==> src/rtl/warp_table_fifo.sv <==
// warp_table_fifo: warp-entry FIFO between spawner and scheduler with occupancy,
// write-through when full, synchronous flush and sticky overflow/underflow flags.
module warp_table_fifo #(
    parameter int WIDTH      = 44,
    parameter int DEPTH      = 8,
    parameter int VACANT_MIN = 1
) (
    input  logic                         clk,
    input  logic                         rst,
    input  logic                         flush,
    input  logic                         read_en,
    input  logic                         write_en,
    input  logic [WIDTH-1:0]             write_data,
    output logic [WIDTH-1:0]             read_data,
    output logic                         read_valid,
    output logic                         fifo_empty,
    output logic                         fifo_full,
    output logic                         fifo_vacant,
    output logic [$clog2(DEPTH+1)-1:0]   count,
    output logic                         overflow,
    output logic                         underflow,
    input  logic                         err_clr
);
    localparam int AW = $clog2(DEPTH);
    localparam int CW = $clog2(DEPTH+1);
    localparam logic [CW-1:0] FULL = CW'(DEPTH);
    localparam logic [CW-1:0] VMIN = CW'(VACANT_MIN);

    logic [WIDTH-1:0] mem [DEPTH];
    logic [AW-1:0]    rd_ptr, wr_ptr;
    logic             do_pop, do_push, ovf_set, unf_set;

    assign fifo_empty  = count == '0;
    assign fifo_full   = count == FULL;
    assign fifo_vacant = (FULL - count) >= VMIN;

    // A pop frees the slot the concurrent push needs, so a full FIFO still accepts it.
    assign do_pop  = !flush && read_en && !fifo_empty;
    assign do_push = !flush && write_en && (!fifo_full || do_pop);
    assign ovf_set = !flush && write_en && fifo_full && !read_en;
    assign unf_set = !flush && read_en && fifo_empty;

    always_ff @(posedge clk)
        if (do_push) mem[wr_ptr] <= write_data;

    always_ff @(posedge clk or posedge rst) begin
        if (rst) begin
            rd_ptr     <= '0;
            wr_ptr     <= '0;
            count      <= '0;
            read_data  <= '0;
            read_valid <= 1'b0;
            overflow   <= 1'b0;
            underflow  <= 1'b0;
        end else begin
            read_valid <= do_pop;
            if (do_pop) read_data <= mem[rd_ptr];
            rd_ptr    <= flush ? '0 : do_pop  ? rd_ptr + 1'b1 : rd_ptr;
            wr_ptr    <= flush ? '0 : do_push ? wr_ptr + 1'b1 : wr_ptr;
            count     <= flush ? '0 :
                         (do_push && !do_pop) ? count + 1'b1 :
                         (do_pop && !do_push) ? count - 1'b1 : count;
            overflow  <= ovf_set | (overflow & ~err_clr);
            underflow <= unf_set | (underflow & ~err_clr);
        end
    end
endmodule

==> config.mk <==
export PLATFORM = asap7
export DESIGN_NAME = warp_table_fifo
export DESIGN_NICKNAME = d
export VERILOG_FILES = /design/src/rtl/warp_table_fifo.sv
export SDC_FILE = /design/constraint.sdc
export NUM_CORES = 1
export LEC_CHECK = 0
export BUFFER_PORTS_ARGS = -buffer_cell BUFx2_ASAP7_75t_R
export CAP_MARGIN = 20
export CORE_MARGIN = 2
export CORE_UTILIZATION = 35
export CORNER = BC
export CTS_BUF_LIST = BUFx4_ASAP7_75t_R BUFx8_ASAP7_75t_R BUFx16f_ASAP7_75t_R
export CTS_CLUSTER_DIAMETER = 5
export DETAILED_ROUTE_END_ITERATION = 7
export PLACE_DENSITY_LB_ADDON = 0.1
export SLEW_MARGIN = 20
export SYNTH_ARGS = -nofsm -noshare
export SYNTH_HDL_FRONTEND = slang
export SYNTH_SLANG_ARGS = --single-unit
==> constraint.sdc <==
# times in ps, capacitances in fF
create_clock -name clk -period 200 [get_ports clk]
set_input_delay 10 -clock clk [delete_from_list [all_inputs] [get_ports clk]]
set_output_delay 10 -clock clk [all_outputs]
set_load 1 [all_outputs]
==> results.md, run 1 <==
- Syn Inst Count: roughly 2.1k
- First-pass GRT wire length: around 11 mm
- Max Clock Skew: 9.72 ps
- Critical Path RT: about 270 ps
- Worst path most repeated cell: BUFx6f
- Proportion of layout cells with a drive suffix above 1: 0.507
- Placement Setup Slack: -14.1 ps
- Seq/Total Area, Yosys: 0.448
- Storage element area: 124 um2
- # fillers: 3,844
- RSZ-0062 raised after global routing: yes
- Critical path arrival: 296 ps
- Buf+Inv Stages, Crit Path: 5
- Drt first pass iters: 4
- Clk sinks: 409
- Gate power share: 0.332
- Yosys cell types: 38
- Critical Path Sink Type: flop
- M4 routed WL: about 500 um
- CTS tree: built
- Failing checks: setup timing
- DP Area: 297 um2
- # DRC: 0
- M3 WL: 3.55 mm
- Row count: 103
- Post-synthesis register bit count: 409
- Vias: 21.1k
- Post-synthesis cell area: 278 um2
- Core area: 781 um2
- Starting density of the core: 0.355
- Fin nets: about 2.8k
- Fin crit share: 1.14
- Detail Route Antenna Nets: 0
- GRT Overall Usage: 0.0827
- Synth area leader: DFFHQNx1
- Net switching power: about 5.2 mW
- Final Hold Viols: 0
- Final worst setup slack: -27.8 ps
- Clock-pin transition on the worst setup and hold timing paths: 8 ps
- Global route overflow: 0
- Wire length on M2: 3.17 mm
- Slew headroom: 0.667
- Chain of cells forming the critical path: BUFx3 > NAND3x2 > OR3x1 > BUFx6f > AND4x2 > BUFx6f > BUFx12f > BUFx16f > NOR2x2 > AO21x1
- Clk Latency, worst-skew pair: 79 ps
- Worst hold path type: in -> reg
- Total Wirelength: around 7.4 mm
- Htree depth: 3
- Fmax: 4390 MHz
- Area added between synthesis and finish: 43.2%
- N_diodes: 0
- Synth top area cells: DFFHQNx1 (37%), NOR2x1 (11%), AO21x1 (8.8%), DFFASRHQNx1 (7.8%), OA211x2 (7.4%)
- Multi-input logic area: 142 um2
- Max cap viols: 0
- Outcome: complete, but fails checks
- Via density: about 7
- Critical-path top delay cell: DFFASRHQNx1
- Vias in the first global route: 19.2k
- PortBufs: 103
- Yosys warning count: 1
- Post-synth ARST share: 0.139
- Post-synth top flop: DFFHQNx1
- Slowest cell delay on critical path: 42 ps
- Dominant cell by count in the synthesized netlist: NOR2x1
- Ports: 104
- Hold slack final: 5.95 ps
- Clock buffer depth: 3
- Largest net degree at the start of global routing: 46
- CP startpoint kind: flop
- Critical-path maximum fanout: 5
- Max Transition Viols Final: 0
- Die Wd: 32.2 um
- Full die area: 0.00103 mm2
- Routed wire per std cell: 2.44 um
- Reg power frac: 0.308
- Clock Power Share: 0.360
- Top-area cell type share of the netlist area: 0.370
- Dpl hpwl: about 4.2 mm
- PD cells: ~44,000 mW/mm2
- Sw Ratio: 0.299
- Clock root cell: BUFx8
- Starting DRT DRC Count: 399
- Total internal power: 12.2 mW
- Worst-margin pin slew: ~110 ps
- Lkg Pwr: about 300 nW
- Num CTS Buffers: 78
- Crit path time final: 228 ps
- Avg Cell Area, Syn: approximately 0.13 um2
- Die Ht: 32.2 um
- Final instance area: 397 um2
- Routability cong.: 0.541
- Max VDD drop: roughly 15 mV
- Crit path max-delay family: buffers and inverters
- Commonest cells post-synth: NOR2x1 (353), DFFHQNx1 (352), AO21x1 (280), INVx1 (238), NAND2x1 (182)
- Final setup viols: 400
- Critical Setup Path Class: reg -> reg
## through the flow
step	total power, mW	setup TNS, ps	cells	util
finish	17.4	-6656	3039	0.509
detailed placement	9.80	-1876	2538	0.380
global route	17.9	-7939	3039	0.509
floorplan	8.97	-516	2174	-
global placement	9.78	-1415	2538	0.380
CTS	16.8	-5344	3007	0.490
## kinds of logic after synthesis
logic type / synth area share
buffers and inverters: 0.105
AND/OR/NAND/NOR: 0.228
flip-flops: 0.448
XOR/XNOR: 0.00179
other: 0.000158
AO/OA/AOI/OAI: 0.217
## power by group through the flow
stage                     logic [mW]  registers, mW  clock network, mW
after floorplan                 3.82           5.15                  0
after global placement          4.55           5.23                  0
after detailed placement        4.58           5.23                  0
after CTS                       5.24           5.27               6.31
after global routing            6.02           5.40               6.45
final                           5.76           5.35               6.26
## registers in the layout, summed over array words and instances (netlist names)
signal and cells:
count 4, mem 352, overflow 1, rd_ptr 3, read_data 44, read_valid 1
underflow 1, wr_ptr 3
## cell type report
type / instances / share of cell area
clock buffer: 102 / 0.0713
multi-input combinational: 1305 / 0.358
tap: 258 / 0.0189
clock inverter: 44 / 0.0168
sequential: 409 / 0.313
tie: 57 / 0.00627
timing repair buffer: 623 / 0.189
inverter: 241 / 0.0270
## per-layer routing
metal	global-route usage	share of wire	vias up
M7	0	0	-
M6	0	0.0013	0
M5	0.0182	0.025	4
M4	0.0209	0.068	184
M3	0.164	0.48	873
M2	0.199	0.43	11900
M1	-	-	8118
## worst reg2reg max path, stage delays in order (launching register included)
cell and delay [ps]:
DFFASRHQNx1 42, BUFx3 19, NAND3x2 13, OR3x1 20, BUFx6f 18, AND4x2 35, BUFx6f 18, BUFx12f 13
BUFx16f 18, NOR2x2 10, AO21x1 16
## worst paths after layout
check | from | endpoint | slack [ps] | depth (start not counted)
max | count[1] | mem[7][8] | -28 | 10
min | write_data[13] | mem[7][13] | 6 | 6
max reg2reg | count[1] | mem[7][8] | -28 | 10
min reg2reg | read_data[22] | read_data[22] | 47 | 2
max in group asynchronous | rst | read_data[28] | 129 | 8
min in group asynchronous | rst | read_data[9] | 16 | 8
## cell usage in the layout, fill, tap and decap left out, drive strengths merged, types with 8 or more instances in the layout
master / n
AND3: 48
NOR2: 353
CKINVDC: 8
OA211: 177
DFFHQN: 352
INV: 277
NAND2: 182
BUF: 725
AO21: 400
DFFASRHQN: 57
TIEHI: 57
OR3: 97
## repair_timing
item | 4_1_cts | 5_1_grt
endpoints found under the hold margin | 420 | 0
cloned | 51 | 21
gates resized for setup | 444 | 200
setup endpoints to repair | 386 | 409
setup buffers | 35 | 21
pin swaps | 12 | 40
hold buffers | 238 | 0
Power figures use the tool's default switching activity.
==> inputs of run 2 (changes only) <==
--- a/config.mk
+++ b/config.mk
@@ -5,10 +5,11 @@
 export SDC_FILE = /design/constraint.sdc
 export NUM_CORES = 1
 export LEC_CHECK = 0
+export ABC_AREA = 1
 export BUFFER_PORTS_ARGS = -buffer_cell BUFx2_ASAP7_75t_R
 export CAP_MARGIN = 20
 export CORE_MARGIN = 2
-export CORE_UTILIZATION = 35
+export CORE_UTILIZATION = 30
 export CORNER = BC
 export CTS_BUF_LIST = BUFx4_ASAP7_75t_R BUFx8_ASAP7_75t_R BUFx16f_ASAP7_75t_R
 export CTS_CLUSTER_DIAMETER = 5
==> run 2 against run 1 <==
The run still ends with setup timing unresolved. Critical path depth did not move. Via count shrank 7.3%. Count of clock-buffer cells in the layout down 5. Register-to-register slack got worse by 19 ps. Fmax is 7.7% lower. Total power decreased by 16%. Setup slack worse by 19 ps. Non-clock buffer count shrank 46. Largest power group unchanged. Highest routed layer is now M5.
==> results.md, run 2 <==
- Max cap viols: 0 (unchanged)
- Synth area leader: DFFHQNx1
- First-pass GRT wire length: 11.0 mm (+1.3%)
- Total power: 14.7 mW (-16%)
- Critical Path RT: 260 ps (-8 ps)
- Dominant cell by count in the synthesized netlist: OA21x2
- Area added between synthesis and finish: 44.4%
- Final Hold Viols: 0 (unchanged)
- CTS tree: built
- # DRC: 0 (unchanged)
- Commonest cells post-synth: OA21x2 (397), DFFHQNx1 (352), NAND2x1 (346), AO21x1 (254), INVx1 (123)
- Routability cong.: 0.551 (+1.8%)
- Yosys warning count: 1 (unchanged)
- Syn Inst Count: 1,870 (-12%)
- Post-synth top flop: DFFHQNx1
- Starting density of the core: 0.303 (-0.0520)
- Row count: 108 (+4.9%)
- Most frequent cells in the layout: OA21x2 (397), DFFHQNx1 (352), BUFx2 (312), NAND2x2 (276), AO21x1 (252)
- Top-area cell type share of the netlist area: 0.395 (+0.0251)
- Dpl hpwl: 4.34 mm (+4.2%)
- Clock buffer depth: 3 (unchanged)
- R2r setup slk: -47 ps (-19 ps)
- Max VDD drop: 9.68 mV (-34%)
- Clock-pin transition on the worst setup and hold timing paths: 8 ps (about the same)
- Fin crit share: 1.23 (+0.0948)
- Critical Setup Path Class: reg -> reg
- Worst-margin pin slew: 108 ps (+1.23 ps)
- Full die area: 0.00112 mm2 (+8.1%)
- Die Ht: 33.4 um (+4.0%)
- Synth top area cells: DFFHQNx1 (39%), OA21x2 (16%), NAND2x1 (12%), AO21x1 (8.5%), DFFASRHQNx1 (8.3%)
- PortBufs: 103 (unchanged)
- Yosys cell types: 30 (-21%)
- Placement Setup Slack: -42.8 ps (-28.7 ps)
- Vias: 19.5k (-7.3%)
- Final setup viols: 406 (+1.5%)
- Top Registers: mem: 352 flops, read_data: 44 flops, count: 4 flops
- Starting DRT DRC Count: 295 (-26%)
- Setup TNS: -12,767 ps (-6111 ps)
- Max Clock Skew: 7.55 ps (-2.17 ps)
- Die Wd: 33.4 um (+4.0%)
- Max Transition Viols Final: 0 (unchanged)
- Slew headroom: 0.663 (-0.00385)
- Clock root cell: BUFx8
- Critical path arrival: 307 ps (+11 ps)
- Proportion of layout cells with a drive suffix above 1: 0.598 (+0.0914)
- Hold slack final: 6.56 ps (+0.618 ps)
- Seq/Total Area, Yosys: 0.478 (+0.0303)
- Detail Route Antenna Nets: 0 (unchanged)
- Final std cells w/o fill: 2,776 (-8.7%)
- Fin nets: 2,494 (-9.8%)
- Largest net degree at the start of global routing: 77 (+67%)
- PD cells: 39,000 mW/mm2 (-11%)
- Via density: 7.03 (+1.5%)
- Worst hold path type: in -> reg
- CP startpoint kind: flop
- Drt first pass iters: 3 (-1)
- Post-synthesis cell area: 260 um2 (-6.3%)
- N_diodes: 0 (unchanged)
- Post-synth ARST share: 0.139 (unchanged)
- Clk sinks: 409 (unchanged)
- RSZ-0062 raised after global routing: yes
- Total Wirelength: 7.43 mm (about the same)
- Fmax: 4050 MHz (-7.7%)
- Num CTS Buffers: 77 (-1.3%)
- Outcome: complete, but fails checks
- GRT Overall Usage: 0.0791 (-0.00355)
- Ports: 104 (unchanged)
- Failing checks: setup timing
- Dpl cells: 2,321 (-8.6%)
- Global route overflow: 0 (unchanged)
- Commonest non-fill, non-tap cell in the layout: OA21x2
- Post-synthesis register bit count: 409 (unchanged)
- Avg Cell Area, Syn: 0.139 um2 (+6.1%)
- Largest Register: mem
- Core area: 857 um2 (+9.7%)
- Clk Latency, worst-skew pair: 76 ps (-3 ps)
- Routed wire per std cell: 2.67 um (+9.5%)
- Lkg Pwr: 308 nW (+2.4%)
- Crit path time final: 247 ps (+19.0 ps)
- Max reg flops: 352 (unchanged)
- Vias in the first global route: 18.5k (-3.6%)
- Critical-path maximum fanout: 9 (+4)
- Htree depth: 3 (unchanged)
- Critical Path Sink Type: flop
- Final worst setup slack: -46.8 ps (-19.0 ps)
## run 2: changes by cell type in the layout (fill, tap and decap cells not counted), sizes merged, moves of 112 or more
| cell | change |
|---|---|
| NOR2 | -312 |
| NAND2 | +173 |
| OA21 | +390 |
| INV | -112 |
| OA211 | -132 |
| AO21 | -146 |
## run 2: layout make-up
class,instances,area (um2)
clock buffer,97,27.3
clock inverter,43,4.26
fill,4098,481
inverter,125,5.70
multi-input combinational,1197,136
sequential,409,124
tap,271,7.90
tie,57,2.49
timing repair buffer,577,67.9
## run 2: cells by family (layout without fill, tap and decap cells)
family / after synthesis / after routing / share of synthesized area
xor+xnor: 5 / 5 / 0.00309
simple gates: 406 / 408 / 0.139
flops: 409 / 409 / 0.478
compound gates: 783 / 783 / 0.313
other cells: 1 / 57 / 0.000168
fa+ha+maj: 1 / 1 / 0.000505
buf+inv: 265 / 842 / 0.0660
## run 2: worst max-delay path, stage by stage (launching register included)
cell         delay [ps]
DFFASRHQNx1          52
INVx5                10
NOR2x2                9
NAND2x2              12
OAI21x1              20
BUFx3                21
OR4x2                34
BUFx6f               18
BUFx12f              20
NAND2x1               8
OA21x2               16
## run 2: layer usage
layer / wire (um) / GRT usage / vias to the layer above
M1: - / - / 7427
M5: 199 / 0.0176 / 0
M2: 3310 / 0.195 / 11200
M7: 0 / 0 / -
M4: 460 / 0.0182 / 178
M3: 3460 / 0.155 / 741
M6: 0 / 0 / 0
## run 2: per-stage QoR
stage	instance area, um2	util
2_1_floorplan	267	-
3_3_place_gp	287	0.335
3_5_place_dp	287	0.335
4_1_cts	365	0.426
5_1_grt	375	0.438
6_report	375	0.438
## run 2: worst paths after layout
check                                    from            end  depth (start not counted)
worst max register to register       count[0]     mem[2][25]                         10
min in group asynchronous                 rst  read_data[14]                          7
worst max-delay path                 count[0]     mem[2][25]                         10
worst min register to register   read_data[4]   read_data[4]                          1
max in group asynchronous                 rst  read_data[32]                          7
worst min-delay path            write_data[0]      mem[4][0]                          6
## run 2: timing repair
item                                    CTS  global route
hold buffers                            211             0
resized for setup                       394           181
pin swaps                                23            11
endpoints found under the setup margin  408           408
gates cloned                             54             5
endpoints found under the hold margin   400             0
setup buffers                            44            13
## run 2: power breakdown
group / switching (mW) / internal, mW / leakage, nW
combinational: 1.71 / 2.36 / 225
sequential: 0.547 / 4.22 / 53.5
clock: 1.88 / 3.92 / 29.8
==> inputs of run 3 (changes only) <==
--- a/config.mk
+++ b/config.mk
@@ -14,6 +14,7 @@
 export CTS_BUF_LIST = BUFx4_ASAP7_75t_R BUFx8_ASAP7_75t_R BUFx16f_ASAP7_75t_R
 export CTS_CLUSTER_DIAMETER = 5
 export DETAILED_ROUTE_END_ITERATION = 7
+export MAX_ROUTING_LAYER = M5
 export PLACE_DENSITY_LB_ADDON = 0.1
 export SLEW_MARGIN = 20
 export SYNTH_ARGS = -nofsm -noshare
==> run 3 against run 2 <==
The run still ends with setup timing unresolved. Via count decreased by 1.5%. Flip-flop and latch count stayed put. Global-route usage increased by 2.1 points. Cell count down 0.65%. Register-to-register slack better by 3 ps. Critical endpoint is now mem[1][16]. Non-clock buffer count fell by 19. Count of clock-buffer cells in the layout increased by 8. Fmax rose by 1.2%. Largest cell class unchanged. Wire length fell by 1.2%. Die area unchanged. Core utilization is 0.94 points lower. Cell area fell by 2.1%.
==> results.md, run 3 (synthesized netlist as in run 2, its figures left out) <==
- Die Ht: 33.4 um (unchanged)
- Final worst setup slack: -43.7 ps (+3.04 ps)
- Routed wire per std cell: 2.66 um (-0.54%)
- Worst hold path type: in -> reg
- Hold slack final: 4.69 ps (-1.87 ps)
- Final std cells w/o fill: 2,758 (-0.65%)
- Final setup viols: 403 (-0.74%)
- Routability cong.: 0.571 (+3.8%)
- Clk Latency, worst-skew pair: 77 ps (about the same)
- PD cells: 40,000 mW/mm2 (+2.5%)
- M3 WL: 3.41 mm (-1.4%)
- Fmax: 4100 MHz (+1.2%)
- Clk sinks: 409 (unchanged)
- Worst-margin pin slew: 99.0 ps (-8.95 ps)
- Full die area: 0.00112 mm2 (unchanged)
- Failing checks: setup timing
- Final core utilization: 0.429 (-0.00940)
- Via density: 6.97 (-0.81%)
- Largest net degree at the start of global routing: 31 (-60%)
- Vias: 19.2k (-1.5%)
- Critical Path RT: 261 ps (about the same)
- Critical Path Sink Type: flop
- Outcome: complete, but fails checks
- CTS tree: built
- Max Clock Skew: 9.47 ps (+1.93 ps)
- Clock buffer depth: 3 (unchanged)
- Detail Route Antenna Nets: 0 (unchanged)
- Final instance area: 367 um2 (-2.1%)
- Vias in the first global route: 17.9k (-3.4%)
- Dpl cells: 2,314 (-0.30%)
- Critical path arrival: 305 ps (-2 ps)
- Critical Setup Path Class: reg -> reg
- Worst R2R Path Depth: 11 (+1)
- Wire length on M2: 3.29 mm (-0.45%)
- R2r setup slk: -44 ps (+3 ps)
- Commonest non-fill, non-tap cell in the layout: OA21x2
- Ports: 104 (unchanged)
- Clock root cell: BUFx8
- Drt first pass iters: 4 (+1)
- Die Wd: 33.4 um (unchanged)
- Max cap viols: 0 (unchanged)
- Max VDD drop: 12.2 mV (+26%)
- Hold Startpoint: write_data[26]
- Hold path depth: 6 (unchanged)
- Lkg Pwr: 293 nW (-5.1%)
- DP Area: 286 um2 (-0.38%)
- PortBufs: 103 (unchanged)
- Starting density of the core: 0.303 (unchanged)
- # DRC: 0 (unchanged)
- Clock-pin transition on the worst setup and hold timing paths: 8 ps (about the same)
- Starting DRT DRC Count: 238 (-19%)
- Htree depth: 3 (unchanged)
- Final Hold Viols: 0 (unchanged)
- First-pass GRT wire length: 10.7 mm (-2.5%)
- Fin nets: 2,473 (-0.84%)
- Capture point of the worst reg-to-reg path: mem[1][16]
- Fin crit share: 1.22 (-0.0152)
- # fillers: 4,114 (+0.39%)
- Num CTS Buffers: 77 (unchanged)
- Total Wirelength: 7.34 mm (-1.2%)
- M4 routed WL: 453 um (-1.5%)
- FF-to-FF Start: count[0]
- Most frequent cells in the layout: OA21x2 (397), DFFHQNx1 (352), BUFx2 (321), AO21x1 (251), NAND2x2 (216)
- Row count: 108 (unchanged)
- Max Transition Viols Final: 0 (unchanged)
- Crit path time final: 244 ps (-3.04 ps)
- RSZ-0062 raised after global routing: yes
- Max reg flops: 352 (unchanged)
- GRT Overall Usage: 0.101 (+0.0214)
- Proportion of layout cells with a drive suffix above 1: 0.573 (-0.0254)
- Critical-path maximum fanout: 26 (+17)
- CP startpoint kind: flop
- Area added between synthesis and finish: 41.3%
- N_diodes: 0 (unchanged)
- Hold endpoint: mem[4][26]
- Slew headroom: 0.691 (+0.0280)
- Global route overflow: 0 (unchanged)
- Top Registers: mem: 352 flops, read_data: 44 flops, count: 4 flops
- Dpl hpwl: 4.34 mm (about the same)
- Setup TNS: -11,588 ps (+1179 ps)
- Largest Register: mem
- Core area: 857 um2 (unchanged)
[run 3: power by group]
part           switching (mW)  internal [mW]  leakage, nW
registers               0.514           4.22         53.5
logic                    1.68           2.25          208
clock network            1.94           4.10         31.1
[run 3: worst max-delay path by stage]
stage	cells after the start	startpoint	endpoint
after floorplan	10	count[0]	mem[1][27]
after global placement	9	count[0]	mem[2][36]
after detailed placement	9	count[0]	mem[2][36]
after CTS	10	count[0]	mem[2][36]
after global routing	11	count[0]	mem[1][18]
final	11	count[0]	mem[1][16]
[run 3: area by class of cell]
| class | count | area (um2) | area share |
|---|---|---|---|
| inverter | 125 | 5.70 | 0.0155 |
| tie | 57 | 2.49 | 0.00679 |
| multi-input combinational | 1195 | 132 | 0.359 |
| sequential | 409 | 124 | 0.338 |
| clock buffer | 105 | 28.4 | 0.0774 |
| tap | 271 | 7.90 | 0.0215 |
| clock inverter | 38 | 4.68 | 0.0127 |
| timing repair buffer | 558 | 62.0 | 0.169 |
[run 3: layer usage]
layer,GRT usage,share of wire,vias to the layer above
M1,-,-,7387
M2,0.192,0.45,11000
M3,0.150,0.46,683
M4,0.0180,0.062,155
M5,0.0167,0.024,0
M6,-,0,0
M7,-,0,-
[run 3: metrics by stage]
| step | setup slack (ps) | power, mW |
|---|---|---|
| finish | -43.7 | 14.7 |
| global route | -50.0 | 15.1 |
| CTS | -37.4 | 14.7 |
| detailed placement | -47.3 | 8.26 |
| global placement | -46.9 | 8.26 |
| floorplan | -20.0 | 7.40 |
[run 3: repair_timing]
| action | CTS | global route |
|---|---|---|
| setup buffers | 35 | 12 |
| resized for setup | 357 | 90 |
| endpoints found under the hold margin | 396 | 0 |
| pin swaps | 19 | 12 |
| hold buffers | 221 | 0 |
| endpoints found under the setup margin | 409 | 411 |
| cloned | 42 | 5 |
[run 3: worst max-delay path: stages, from the launching register on]
cell         delay [ps]
DFFASRHQNx1          51
INVx5                10
NOR2x2                9
NAND2x2              11
OAI21x1              16
BUFx3                20
NOR2x2               15
NAND2x2              11
BUFx6f               17
BUFx12f              18
NAND2x2              12
OA21x2               17
